## config.mk

```make
export PLATFORM = asap7
export DESIGN_NAME = btn_debounce_sync
export DESIGN_NICKNAME = d
export VERILOG_FILES = /design/src/rtl/btn_debounce_sync.sv
export SDC_FILE = /design/constraint.sdc
export NUM_CORES = 1
export LEC_CHECK = 0
export ABC_CLOCK_PERIOD_IN_PS = 970
export BUFFER_PORTS_ARGS = -buffer_cell BUFx3_ASAP7_75t_R
export CAP_MARGIN = 40
export CORE_ASPECT_RATIO = 0.6
export CORE_UTILIZATION = 35
export CORNER = TC
export DETAILED_ROUTE_END_ITERATION = 10
export GPL_TIMING_DRIVEN = 0
export PLACE_DENSITY = 0.64
export SLEW_MARGIN = 15
export SYNTH_ARGS = -nofsm -noshare
export SYNTH_HDL_FRONTEND = slang
export SYNTH_SLANG_ARGS = --single-unit
```

## constraint.sdc

```tcl
# times in ps, capacitances in fF
create_clock -name clk -period 970 [get_ports clk]
set_input_delay 48.5 -clock clk [delete_from_list [all_inputs] [get_ports clk]]
set_output_delay 48.5 -clock clk [all_outputs]
set_load 2 [all_outputs]
```

## src/rtl/btn_debounce_sync.sv

```systemverilog
// btn_debounce_sync: two-channel push-button / switch conditioner.
// Each channel runs its raw asynchronous level through a 2-FF synchroniser.
// A stability counter then rejects contact bounce. The channel presents a clean
// registered level together with one-cycle rise and fall pulses.
// btn_clean[1:0] drives the a/b inputs of the downstream 2-input gate stage.
module btn_debounce_sync #(
    // Consecutive stable synchronised cycles needed to accept a change.
    parameter int unsigned STABLE_CYCLES = 1_000_000,
    // Width of each per-channel stability counter; must hold STABLE_CYCLES-1.
    parameter int unsigned CNT_W         = 20
) (
    input  logic       clk,
    input  logic       rst,
    input  logic [1:0] btn_raw,
    output logic [1:0] btn_clean,
    output logic [1:0] btn_rise,
    output logic [1:0] btn_fall
);

    localparam int unsigned NumCh = 2;

    // Terminal count: the WAIT state has seen STABLE_CYCLES samples after the entry sample.
    localparam logic [CNT_W-1:0] CntLast = CNT_W'(STABLE_CYCLES - 1);

    // LOW/HIGH are settled levels; WAIT_* are qualifying a candidate change.
    typedef enum logic [1:0] {
        StLow,
        StWaitHi,
        StHigh,
        StWaitLo
    } state_e;

    // ------------------------------------------------------------------
    // Synchroniser: meta_q is the metastability catch stage.
    // sync_q is btn_raw delayed by two rising edges. No logic sits on the raw input.
    // ------------------------------------------------------------------
    logic [NumCh-1:0] meta_q;
    logic [NumCh-1:0] sync_q;

    // Two-flop synchroniser chain for both channels.
    always_ff @(posedge clk or posedge rst) begin
        if (rst) begin
            meta_q <= '0;
            sync_q <= '0;
        end else begin
            meta_q <= btn_raw;
            sync_q <= meta_q;
        end
    end

    // ------------------------------------------------------------------
    // Per-channel debounce FSM. The channels share only clk and rst.
    // ------------------------------------------------------------------
    for (genvar ch = 0; ch < NumCh; ch++) begin : g_ch
        state_e           state_q, state_d;
        logic [CNT_W-1:0] cnt_q, cnt_d;
        logic             clean_q, clean_d;
        logic             rise_q, rise_d;
        logic             fall_q, fall_d;
        logic             smp;
        logic             cnt_done;

        assign smp      = sync_q[ch];
        assign cnt_done = (cnt_q == CntLast);

        // Next-state, counter and output decode for one channel.
        always_comb begin
            state_d = state_q;
            cnt_d   = cnt_q;
            clean_d = clean_q;
            rise_d  = 1'b0;
            fall_d  = 1'b0;

            unique case (state_q)
                StLow: begin
                    clean_d = 1'b0;
                    if (smp) begin
                        state_d = StWaitHi;
                        cnt_d   = '0;
                    end
                end

                StWaitHi: begin
                    clean_d = 1'b0;
                    if (!smp) begin
                        // A low sample mid-qualification counts as bounce.
                        // Fall back to LOW and restart the count.
                        state_d = StLow;
                        cnt_d   = '0;
                    end else if (cnt_done) begin
                        state_d = StHigh;
                        cnt_d   = '0;
                        clean_d = 1'b1;
                        rise_d  = 1'b1;
                    end else begin
                        cnt_d = cnt_q + 1'b1;
                    end
                end

                StHigh: begin
                    clean_d = 1'b1;
                    if (!smp) begin
                        state_d = StWaitLo;
                        cnt_d   = '0;
                    end
                end

                StWaitLo: begin
                    clean_d = 1'b1;
                    if (smp) begin
                        state_d = StHigh;
                        cnt_d   = '0;
                    end else if (cnt_done) begin
                        state_d = StLow;
                        cnt_d   = '0;
                        clean_d = 1'b0;
                        fall_d  = 1'b1;
                    end else begin
                        cnt_d = cnt_q + 1'b1;
                    end
                end

                default: begin
                    state_d = StLow;
                    cnt_d   = '0;
                    clean_d = 1'b0;
                end
            endcase
        end

        // State, counter and registered outputs for one channel.
        // An asynchronous reset aborts any count in progress.
        always_ff @(posedge clk or posedge rst) begin
            if (rst) begin
                state_q <= StLow;
                cnt_q   <= '0;
                clean_q <= 1'b0;
                rise_q  <= 1'b0;
                fall_q  <= 1'b0;
            end else begin
                state_q <= state_d;
                cnt_q   <= cnt_d;
                clean_q <= clean_d;
                rise_q  <= rise_d;
                fall_q  <= fall_d;
            end
        end

        assign btn_clean[ch] = clean_q;
        assign btn_rise[ch]  = rise_q;
        assign btn_fall[ch]  = fall_q;
    end

endmodule
```

==> summary.log, run 1 <==
INFO  timing         final_min_period_over_clock_period=37.63%
INFO  timing         setup-violations-final=0
INFO  cells_and_area num_antenna_cells=0
INFO  floorplanning  ioPinCount=10
INFO  cts            cts_hold_repair.buffers=4
INFO  synth          synth.ff_latch_count=54
INFO  floorplanning  floorplan.die_area=186.7um2
INFO  timing         worst_slack=605.0ps
INFO  timing         grt_setup_unrepaired=no
INFO  min_path       holdCritPathClass=input port to asynchronous set/reset pin
INFO  cells_and_area area_of_combinational_cells_with_multiple_inputs=22.12um2
INFO  drt            firstDrtPassIters=3
INFO  timing         clock_skew=5.251ps
INFO  global_routing m3_usage=9.443%
INFO  pwr            leakage_power=38.81nW
INFO  place          dpl_worst_slack=614.8ps
INFO  timing         worst_hold_slack=0.2460ps
INFO  timing         setup_tns=0ps
INFO  cts            clk_root_buffer_cell=BUFx4
INFO  setup_path     worst-endpoint-required=1013ps
INFO  place          dp.final_hpwl=640.7um
INFO  global_routing globalRoutem2Util=17.43%
INFO  pwr            power_consumption=0.00008594W
INFO  setup_path     crit_arrival=408ps
INFO  timing         slew-limit-headroom=68.78%
INFO  cts            cts_setup_buffers=0
INFO  synth          yosys_warnings=1
INFO  floorplanning  fp.dieH=10.99um
INFO  timing         slew_violations=0
INFO  timing         finalHoldViolations=0
INFO  drt            number_of_antenna_violating_nets_in_the_routed_design=0
INFO  cells_and_area area_growth_syn_to_layout=14.44%
INFO  drt            m4_wl=77um
INFO  cts            cts_tree=built
INFO  drt            total_number_of_vias=3371
INFO  synth          avgSynthCellArea=0.1412um2
INFO  cts            clk_path_buf_depth=2
INFO  global_routing number_of_global_route_vias_before_repair=2892
INFO  timing         period_needed=365.0ps
INFO  setup_path     timing.critical_path.to_type=flip-flop
INFO  outcome        result_of_the_run=completed
INFO  drt            routed-wl-m3=369um
INFO  drt            detail_route.vias_per_cell=7.082
INFO  cts            path_clk_slew=32ps
INFO  drt            detailed_route_wire_length_per_cell=1.874um
INFO  place          port-buffer-count=9
INFO  synth          sequential_fraction_of_the_synthesis_area=43.41%
INFO  cells_and_area final_core_util=40.49%
INFO  cts            clk_latency=62ps
INFO  synth          postSynth.asyncResetShare=100.0%
INFO  place          place.gp.congestion=0.5590
INFO  floorplanning  row_count=33
INFO  cells_and_area seq_area=20.47um2
INFO  pwr            vdd_drop_max=0.6890mV
INFO  setup_path     cp-start-kind=flip-flop
INFO  flow_run       max-cap-violations=0
INFO  drt            drc_violations_left=0
INFO  synth          synth_cells=334
INFO  synth          synthDistinctLibCells=32
INFO  floorplanning  effective_utilization_at_floorplan=35.38%
INFO  cells_and_area fill_cells=637
INFO  synth          syn-cell-area=47.15um2
INFO  global_routing grtUsagem4=1.675%
INFO  cts            tritoncts_num_sinks=54
INFO  timing         worst_pin_slew=99.91ps
INFO  setup_path     worstPathMaxFanout=10
INFO  synth          ys_dominant_reg_cell=DFFASRHQNx1
INFO  global_routing grt_overflow_total=0
INFO  global_routing global_route.usage.total=5.980%
INFO  cts            cts_buffers=5
INFO  timing         max_freq=2740MHz
INFO  cts            cts-resized-gates=0
INFO  drt            dr.first_iter.drc_count=98
INFO  pwr            ratio_of_total_power_to_cell_area=1593nW/um2
INFO  global_routing maximum_number_of_pins_on_one_net_before_global_route_repair=23
INFO  global_routing grt.busiest_layer=M2
INFO  setup_path     ff2ff_setup_slack=605ps
INFO  drt            totalWireLength=892um
INFO  drt            m2_length=436um
INFO  floorplanning  fp.dieW=16.98um
INFO  cts            maximum_level_of_the_cts_h_tree=2
INFO  cells_and_area drive_gt1_share=26.10%
INFO  floorplanning  core_area=133.3um2
INFO  global_routing grt_first_pass_wirelength=1446um
INFO  cells_and_area num-nets-final=413
INFO  setup_path     criticalPathCategory=flip-flop to flip-flop
[critical path, cell delays in order (launching register included)]
cell and delay (ps):
DFFASRHQNx1 85, OR5x1 67, OR5x1 52, OR4x1 42, BUFx6f 26, BUFx12f 22, NOR2x2 18, AND3x1 28
[synthesized netlist by cell type (5+ instances only)]
cell type,instances,area [um2]
AND2x2,10,0.8748
AND3x1,17,1.487
AND4x1,16,1.633
AO21x1,23,2.012
AO31x2,14,3.266
AO32x1,7,0.8165
BUFx2,18,1.312
DFFASRHQNx1,54,20.47
INVx1,54,2.362
NAND2x1,5,0.4374
NOR2x1,17,1.487
OA211x2,8,0.9331
OA21x2,9,0.9185
OR2x2,11,0.9623
OR3x1,19,1.662
OR4x1,15,1.531
OR5x1,8,0.9331
[flip-flops by register name, summed over array words and instances, names as in the netlist]
register / cells
sync_q: 2
g_ch.fall_q: 2
meta_q: 2
g_ch.cnt_q: 40
g_ch.state_q: 4
g_ch.rise_q: 2
g_ch.clean_q: 2
[power by group]
group	leakage [nW]	switching (W)	internal, W
Combinational	30.0	0.00000723	0.00000457
Clock	0.944	0.0000235	0.0000114
Sequential	7.85	0.00000104	0.0000382
Total	38.8	0.0000317	0.0000542
[final timing paths]
check / endpoint / start / depth (start not counted)
max in group asynchronous: g_ch[1].rise_q$_DFF_PP0_ / rst / 3
min in group clk: meta_q[0]$_DFF_PP0_ / btn_raw[0] / 3
worst max register to register: g_ch[1].fall_q$_DFF_PP0_ / g_ch[1].cnt_q[0]$_DFFE_PP0P_ / 7
worst max-delay path: g_ch[1].fall_q$_DFF_PP0_ / g_ch[1].cnt_q[0]$_DFFE_PP0P_ / 7
worst min register to register: sync_q[1]$_DFF_PP0_ / meta_q[1]$_DFF_PP0_ / 1
worst min-delay path: g_ch[1].cnt_q[5]$_DFFE_PP0P_ / rst / 2
[through the flow]
stage / std cells / cell area, um2
2_1_floorplan: 387 / 49.47
3_3_place_gp: 462 / 52.18
3_5_place_dp: 464 / 52.66
4_1_cts: 476 / 53.96
5_1_grt: 476 / 53.96
6_report: 476 / 53.96
[final cells by class]
| cell class | instances | share of cell area, % |
|---|---|---|
| Multi-Input combinational cell | 202 | 40.99 |
| Sequential cell | 54 | 37.94 |
| Timing Repair Buffer | 15 | 2.864 |
| Clock inverter | 3 | 0.9187 |
| Inverter | 54 | 4.404 |
| Clock buffer | 5 | 0.9457 |
| Buffer | 23 | 3.999 |
| Tie cell | 54 | 4.377 |
| Tap cell | 66 | 3.567 |
[layout by cell type, fill, tap and decap left out, types with 9 or more instances in the layout]
cell type,count
DFFASRHQNx1,54
TIEHIx1,54
INVx1,53
AO21x1,23
BUFx2,22
OR3x1,19
NOR2x1,17
AND3x1,17
AND4x1,16
OR4x1,15
AO31x2,14
OR2x2,11
BUFx3,11
AND2x2,10
OA21x2,9
[cells by family after synthesis]
kind of cell / Yosys count / share of synthesized area, %
other cells: 1 / 0.09276
simple gates: 123 / 24.83
buf+inv: 77 / 9.586
compound gates: 75 / 20.72
flops: 54 / 43.41
xor+xnor: 4 / 1.361
[routing by layer]
metal / vias up / share of wire [%]
M4: 11 / 8.6
M6: 0 / 0
M5: 0 / 1.0
M7: - / 0
M3: 173 / 41
M2: 1917 / 49
M1: 1270 / -
Power figures use the tool's default switching activity.
==> run 2: changes to the inputs <==
- ABC_CLOCK_PERIOD_IN_PS: 970 -> 300
- PLACE_DENSITY: 0.64 -> 0.66
- clock period: 970 -> 300 ps (I/O delays scaled with it)
==> summary.log, run 2 (synthesis gave the netlist of run 1 again) <==
INFO  drt            drc_violations_left=0 [unchanged]
INFO  drt            number_of_antenna_violating_nets_in_the_routed_design=0 [unchanged]
INFO  timing         setup_tns=-578.8ps [was 0 ps]
INFO  setup_path     largest_delay_share_family_worst_path=simple AND/OR/NAND/NOR gates [unchanged]
INFO  cts            clk_root_buffer_cell=BUFx4 [unchanged]
INFO  flow_run       max-cap-violations=0 [unchanged]
INFO  place          dp.final_hpwl=635.2um [was 640.7 um]
INFO  place          dpl_worst_slack=-44.74ps [was 614.8 ps]
INFO  drt            totalWireLength=945um [was 892 um]
INFO  setup_path     criticalPathCategory=flip-flop to flip-flop [unchanged]
INFO  place          place.detailed.instances=464 [unchanged]
INFO  cells_and_area instances_no_fill=520 [was 476]
INFO  setup_path     critPathBufInv=2 [unchanged]
INFO  cells_and_area most-common-layout-cells=54 x DFFASRHQNx1, 54 x TIEHIx1, 53 x INVx1 [unchanged]
INFO  floorplanning  effective_utilization_at_floorplan=35.38% [unchanged]
INFO  timing         slew_violations=0 [unchanged]
INFO  cts            clk_path_buf_depth=2 [unchanged]
INFO  drt            total_number_of_vias=3542 [was 3371]
INFO  pwr            vdd_drop_max=1.923mV [was 0.6890 mV]
INFO  timing         slew-limit-headroom=80.25% [was 68.78%]
INFO  floorplanning  fp.dieW=16.98um [unchanged]
INFO  cts            clk_latency=59ps [was 62 ps]
INFO  drt            firstDrtPassIters=4 [was 3]
INFO  cells_and_area num_antenna_cells=0 [unchanged]
INFO  timing         max_freq=3062MHz [was 2740 MHz]
INFO  setup_path     worstPathMaxFanout=9 [was 10]
INFO  setup_path     crit_path_cell_trace=OR5x1 -> OR5x1 -> OR4x1 -> BUFx6f -> BUFx6f -> OA211x2 -> AO21x1 [was OR5x1 -> OR5x1 -> OR4x1 -> BUFx6f -> BUFx12f -> NOR2x2 -> AND3x1]
INFO  timing         finalHoldViolations=0 [unchanged]
INFO  global_routing number_of_global_route_vias_before_repair=3108 [was 2892]
INFO  cts            tritoncts_num_sinks=54 [unchanged]
INFO  outcome        result_of_the_run=finished with violations [was completed]
INFO  cells_and_area max_ffs_per_register=40 [unchanged]
INFO  cells_and_area layout_top_registers=g_ch.cnt_q (40), g_ch.state_q (4) [unchanged]
INFO  cts            path_clk_slew=29ps [was 32 ps]
INFO  timing         setup-violations-final=42 [was 0]
INFO  timing         worst_pin_slew=63.22ps [was 99.91 ps]
INFO  timing         clock_skew=4.522ps [was 5.251 ps]
INFO  global_routing grt_first_pass_wirelength=1511um [was 1446 um]
INFO  cells_and_area num-nets-final=458 [was 413]
INFO  global_routing maximum_number_of_pins_on_one_net_before_global_route_repair=23 [unchanged]
INFO  drt            dr.first_iter.drc_count=111 [was 98]
INFO  cts            cts_buffers=5 [unchanged]
INFO  cells_and_area final_core_util=44.25% [was 40.49%]
INFO  floorplanning  row_count=33 [unchanged]
INFO  timing         final_min_period_over_clock_period=108.9% [was 37.63%]
INFO  timing         grt_setup_unrepaired=yes [was no]
INFO  cts            cts_tree=built [unchanged]
INFO  pwr            leakage_power=50.73nW [was 38.81 nW]
INFO  drt            detail_route.vias_per_cell=6.812 [was 7.082]
INFO  cells_and_area largest-register=g_ch.cnt_q [unchanged]
INFO  global_routing grt_overflow_total=0 [unchanged]
INFO  setup_path     timing.critical_path.to_type=flip-flop [unchanged]
INFO  floorplanning  core_area=133.3um2 [unchanged]
INFO  floorplanning  floorplan.die_area=186.7um2 [unchanged]
INFO  cells_and_area drive_gt1_share=34.58% [was 26.10%]
INFO  setup_path     crit_arrival=383ps [was 408 ps]
INFO  floorplanning  ioPinCount=10 [unchanged]
INFO  drt            detailed_route_wire_length_per_cell=1.817um [was 1.874 um]
INFO  setup_path     critical-path-max-stage-delay=78ps [was 85 ps]
INFO  place          port-buffer-count=9 [unchanged]
INFO  cts            maximum_level_of_the_cts_h_tree=2 [unchanged]
INFO  global_routing global_route.usage.total=6.214% [was 5.980%]
INFO  cells_and_area area_growth_syn_to_layout=25.08% [was 14.44%]
INFO  place          place.gp.congestion=0.5597 [was 0.5590]
INFO  setup_path     cp-start-kind=flip-flop [unchanged]
INFO  cells_and_area fill_cells=650 [was 637]
INFO  setup_path     worst-endpoint-required=356ps [was 1013 ps]
INFO  timing         period_needed=326.6ps [was 365.0 ps]
INFO  floorplanning  fp.dieH=10.99um [unchanged]
INFO  setup_path     crit_path_top_delay_cell=DFFASRHQNx1 [unchanged]
INFO  outcome        failed_checks=negative setup slack
INFO  timing         worst_slack=-26.63ps [was 605.0 ps]
INFO  pwr            ratio_of_total_power_to_cell_area=4978nW/um2 [was 1593 nW/um2]
INFO  min_path       holdCritPathClass=input port to asynchronous set/reset pin [unchanged]
run 2: stage by stage:
| stage | hold slack, ps | power, W | cell area, um2 |
|---|---|---|---|
| 6_report | 18.14 | 0.0002936 | 58.98 |
| 5_1_grt | 15.74 | 0.0003050 | 58.98 |
| 4_1_cts | 0.2193 | 0.0002943 | 57.66 |
| 3_5_place_dp | 19.18 | 0.0001689 | 52.93 |
| 3_3_place_gp | 19.12 | 0.0001661 | 52.39 |
| 2_1_floorplan | 4.624 | 0.0001613 | 49.67 |
run 2: cell type report:
| class | count | area (um2) | share of cell area [%] |
|---|---|---|---|
| Multi-Input combinational cell | 202 | 22.45 | 38.07 |
| Sequential cell | 54 | 20.47 | 34.71 |
| Timing Repair Buffer | 60 | 6.109 | 10.36 |
| Inverter | 54 | 2.377 | 4.030 |
| Buffer | 23 | 2.362 | 4.005 |
| Tie cell | 54 | 2.362 | 4.005 |
| Tap cell | 66 | 1.925 | 3.263 |
| Clock buffer | 7 | 0.9185 | 1.557 |
run 2: what timing repair did:
item / 4_1_cts / 5_1_grt
pin swaps: 20 / 9
hold buffers: 9 / 3
cloned: 4 / 0
hold endpoints to repair: 20 / 5
setup buffers: 25 / 9
endpoints found under the setup margin: 49 / 48
gates resized for setup: 16 / 5
run 2: layer usage:
| metal | share of wire, % | wire [um] | GRT usage (%) | vias to the layer above |
|---|---|---|---|---|
| M7 | 0 | 0 | 0 | - |
| M4 | 9.8 | 93 | 1.378 | 13 |
| M2 | 45 | 421 | 16.92 | 1960 |
| M3 | 45 | 421 | 11.11 | 210 |
| M5 | 0.95 | 9 | 1.084 | 0 |
| M6 | 0 | 0 | 0 | 0 |
| M1 | - | - | - | 1359 |
run 2: worst register-to-register path: stages, from the launching register on:
cell and delay (ps):
DFFASRHQNx1 78, OR5x1 55, OR5x1 45, OR4x1 41, BUFx6f 27, BUFx6f 21
OA211x2 35, AO21x1 24
run 2: worst paths after layout:
path                                              start                            end  slack, ps  cells past startpoint
min                                                 rst   g_ch[0].cnt_q[2]$_DFFE_PP0P_         18                      6
min in group clk                             btn_raw[0]            meta_q[0]$_DFF_PP0_         18                      5
max in group asynchronous                           rst  g_ch[0].cnt_q[12]$_DFFE_PP0P_        229                      7
min reg2reg                         meta_q[0]$_DFF_PP0_            sync_q[0]$_DFF_PP0_         47                      1
max reg2reg                g_ch[1].cnt_q[2]$_DFFE_PP0P_   g_ch[1].cnt_q[1]$_DFFE_PP0P_        -27                      7
max                        g_ch[1].cnt_q[2]$_DFFE_PP0P_   g_ch[1].cnt_q[1]$_DFFE_PP0P_        -27                      7
run 2: where the power goes:
group,switching (W),internal [W],leakage (nW)
logic,0.0000259,0.0000184,41.7
registers,0.00000216,0.000124,7.85
clock network,0.0000648,0.0000584,1.21
==> run 3: changes to the inputs <==
- ABC_AREA: unset -> 1
==> summary.log, run 3 <==
INFO  outcome        result_of_the_run=completed [was finished with violations]
INFO  drt            routed-wl-m3=322um [was 421 um]
INFO  cts            clk_root_buffer_cell=BUFx4 [unchanged]
INFO  synth          synthDistinctLibCells=31 [was 32]
INFO  cts            cts_tree=built [unchanged]
INFO  global_routing grt_overflow_total=0 [unchanged]
INFO  cts            cts-resized-gates=0 [was 16]
INFO  drt            detailed_route_wire_length_per_cell=1.525um [was 1.817 um]
INFO  setup_path     criticalPathCategory=flip-flop to flip-flop [unchanged]
INFO  floorplanning  floorplan.die_area=194.5um2 [was 186.7 um2]
INFO  place          dp.final_hpwl=570.7um [was 635.2 um]
INFO  cells_and_area final_core_util=42.05% [was 44.25%]
INFO  cts            maximum_level_of_the_cts_h_tree=2 [unchanged]
INFO  place          port-buffer-count=9 [unchanged]
INFO  synth          ys_dominant_reg_cell=DFFASRHQNx1 [unchanged]
INFO  synth          synth.ff_latch_count=54 [unchanged]
INFO  timing         finalHoldViolations=0 [unchanged]
INFO  drt            number_of_antenna_violating_nets_in_the_routed_design=0 [unchanged]
INFO  timing         slew-limit-headroom=75.32% [was 80.25%]
INFO  drt            firstDrtPassIters=4 [unchanged]
INFO  setup_path     worst-endpoint-required=342ps [was 356 ps]
INFO  timing         setup-violations-final=0 [was 42]
INFO  place          dpl_worst_slack=-6.752ps [was -44.74 ps]
INFO  drt            m2_length=368um [was 421 um]
INFO  synth          avgSynthCellArea=0.1455um2 [was 0.1412 um2]
INFO  cts            tritoncts_num_sinks=54 [unchanged]
INFO  drt            detail_route.vias_per_cell=6.006 [was 6.812]
INFO  floorplanning  effective_utilization_at_floorplan=36.33% [was 35.38%]
INFO  cts            clk_path_buf_depth=2 [unchanged]
INFO  drt            m4_wl=49um [was 93 um]
INFO  setup_path     worstPathMaxFanout=8 [was 9]
INFO  cts            cts_buffers=5 [unchanged]
INFO  pwr            leakage_power=40.31nW [was 50.73 nW]
INFO  floorplanning  fp.dieH=11.21um [was 10.99 um]
INFO  setup_path     cp-start-kind=flip-flop [unchanged]
INFO  cts            clk_latency=61ps [was 59 ps]
INFO  global_routing maximum_number_of_pins_on_one_net_before_global_route_repair=25 [was 23]
INFO  timing         max_freq=3486MHz [was 3062 MHz]
INFO  cells_and_area layout_top_registers=g_ch.cnt_q (40), g_ch.state_q (4) [unchanged]
INFO  global_routing global_route.usage.total=5.085% [was 6.214%]
INFO  drt            dr.first_iter.drc_count=85 [was 111]
INFO  synth          sequential_fraction_of_the_synthesis_area=41.38% [was 43.41%]
INFO  timing         worst_slack=13.10ps [was -26.63 ps]
INFO  synth          netlist_top_cells_area=DFFASRHQNx1 41%, NOR2x1 9.7%, NAND2x1 6.7% [was DFFASRHQNx1 43%, AO31x2 6.9%, INVx1 5.0%]
INFO  timing         final_min_period_over_clock_period=95.63% [was 108.9%]
INFO  cells_and_area max_ffs_per_register=40 [unchanged]
INFO  timing         clock_skew=4.900ps [was 4.522 ps]
INFO  cells_and_area num_antenna_cells=0 [unchanged]
INFO  setup_path     timing.critical_path.to_type=flip-flop [unchanged]
INFO  timing         slew_violations=0 [unchanged]
INFO  drt            total_number_of_vias=2961 [was 3542]
INFO  drt            totalWireLength=752um [was 945 um]
INFO  synth          post-synth-top-area-cell=DFFASRHQNx1 [unchanged]
INFO  synth          synthMostInstantiatedCell=NOR2x1
INFO  min_path       holdCritPathClass=input port to asynchronous set/reset pin [unchanged]
INFO  setup_path     crit_arrival=329ps [was 383 ps]
INFO  floorplanning  row_count=33 [unchanged]
INFO  pwr            vdd_drop_max=1.564mV [was 1.923 mV]
INFO  flow_run       max-cap-violations=0 [unchanged]
INFO  synth          yosys_warnings=1 [unchanged]
INFO  synth          synth_cells=340 [was 334]
INFO  cells_and_area area_growth_syn_to_layout=15.74% [was 25.08%]
INFO  timing         worst_pin_slew=78.98ps [was 63.22 ps]
INFO  global_routing number_of_global_route_vias_before_repair=2773 [was 3108]
INFO  synth          syn-cell-area=49.47um2 [was 47.15 um2]
INFO  floorplanning  fp.dieW=17.35um [was 16.98 um]
INFO  synth          post_synth_most_frequent_cells=55 x NOR2x1, 54 x DFFASRHQNx1, 43 x INVx1, 38 x NAND2x1 [was 54 x DFFASRHQNx1, 54 x INVx1, 23 x AO21x1, 19 x OR3x1, 18 x BUFx2]
INFO  timing         period_needed=286.9ps [was 326.6 ps]
INFO  cells_and_area num-nets-final=430 [was 458]
INFO  cts            path_clk_slew=31ps [was 29 ps]
INFO  timing         grt_setup_unrepaired=no [was yes]
INFO  cells_and_area drive_gt1_share=25.76% [was 34.58%]
INFO  global_routing grt_first_pass_wirelength=1282um [was 1511 um]
INFO  cells_and_area largest-register=g_ch.cnt_q [unchanged]
INFO  place          place.gp.congestion=0.5473 [was 0.5597]
INFO  floorplanning  ioPinCount=10 [unchanged]
INFO  pwr            ratio_of_total_power_to_cell_area=4919nW/um2 [was 4978 nW/um2]
INFO  synth          post_synth_top_area_share=41.38% [was 43.41%]
INFO  cells_and_area final_common_cell=NOR2x1
INFO  drt            drc_violations_left=0 [unchanged]
INFO  cells_and_area most-common-layout-cells=55 x NOR2x1, 54 x DFFASRHQNx1, 54 x TIEHIx1 [was 54 x DFFASRHQNx1, 54 x TIEHIx1, 53 x INVx1]
INFO  synth          postSynth.asyncResetShare=100.0% [unchanged]
INFO  floorplanning  core_area=136.2um2 [was 133.3 um2]
-- run 3: layout make-up --
type                    count  area (um2)
repair buffers             26       2.697
fillers                   659       78.91
tie cells                  54       2.362
clock buffers               6      0.6853
inverters                  53       2.581
clock inverters             2      0.1458
flip-flops and latches     54       20.47
plain buffers               9      0.9185
multi-input cells         223       25.47
well taps                  66       1.925
-- run 3: worst paths after layout --
kind / startpoint / endpoint / slack, ps / cells past startpoint
max: g_ch[1].cnt_q[3]$_DFFE_PP0P_ / g_ch[1].cnt_q[13]$_DFFE_PP0P_ / 13 / 7
min: rst / g_ch[1].cnt_q[12]$_DFFE_PP0P_ / 4 / 5
max reg2reg: g_ch[1].cnt_q[3]$_DFFE_PP0P_ / g_ch[1].cnt_q[13]$_DFFE_PP0P_ / 13 / 7
min reg2reg: meta_q[0]$_DFF_PP0_ / sync_q[0]$_DFF_PP0_ / 46 / 1
max in group asynchronous: rst / g_ch[0].cnt_q[13]$_DFFE_PP0P_ / 247 / 6
min in group clk: btn_raw[1] / meta_q[1]$_DFF_PP0_ / 16 / 5
-- run 3: logic make-up after synthesis --
group	Yosys count	synth area share [%]
and+or+nand+nor	146	30.56
other	1	0.08842
xor gates and xnor gates	25	8.105
DFF	54	41.38
AOI/OAI and AO/OA	52	12.82
buffers and inverters	62	7.044
-- run 3: report_power, final --
| group | internal, W | switching (W) |
|---|---|---|
| combinational | 0.0000139 | 0.0000254 |
| clock | 0.0000444 | 0.0000706 |
| sequential | 0.000124 | 0.00000327 |
-- run 3: repair_timing --
action,CTS,global route
hold buffers,11,0
setup buffers,4,0
hold endpoints to repair,35,0
endpoints found under the setup margin,16,0
-- run 3: critical path, stage by stage, from the launching register on --
cell	delay, ps
DFFASRHQNx1	81
NOR2x1	36
NAND2x1	29
NOR2x2	26
NAND2x1	25
NOR2x1	23
XOR2x2	33
OAI21x1	12
-- run 3: stage by stage --
stage               TNS [ps]  hold slack, ps  instance area [um2]  total power (W)  cells
detailed placement    -26.03           19.19                55.10        0.0001667    470
global route               0           3.429                57.26        0.0002929    493
finish                     0           3.881                57.26        0.0002816    493
CTS                        0           3.898                57.26        0.0002846    493
global placement      -5.963           19.18                54.50        0.0001639    468
floorplan                  0           4.624                51.79        0.0001597    393
-- run 3: metal layers --
| metal | track usage (%) | part of all wire [%] |
|---|---|---|
| M2 | 13.68 | 49 |
| M3 | 8.644 | 43 |
| M4 | 1.419 | 6.5 |
| M5 | 1.275 | 1.5 |
| M6 | 0 | 0 |
| M7 | 0 | 0 |
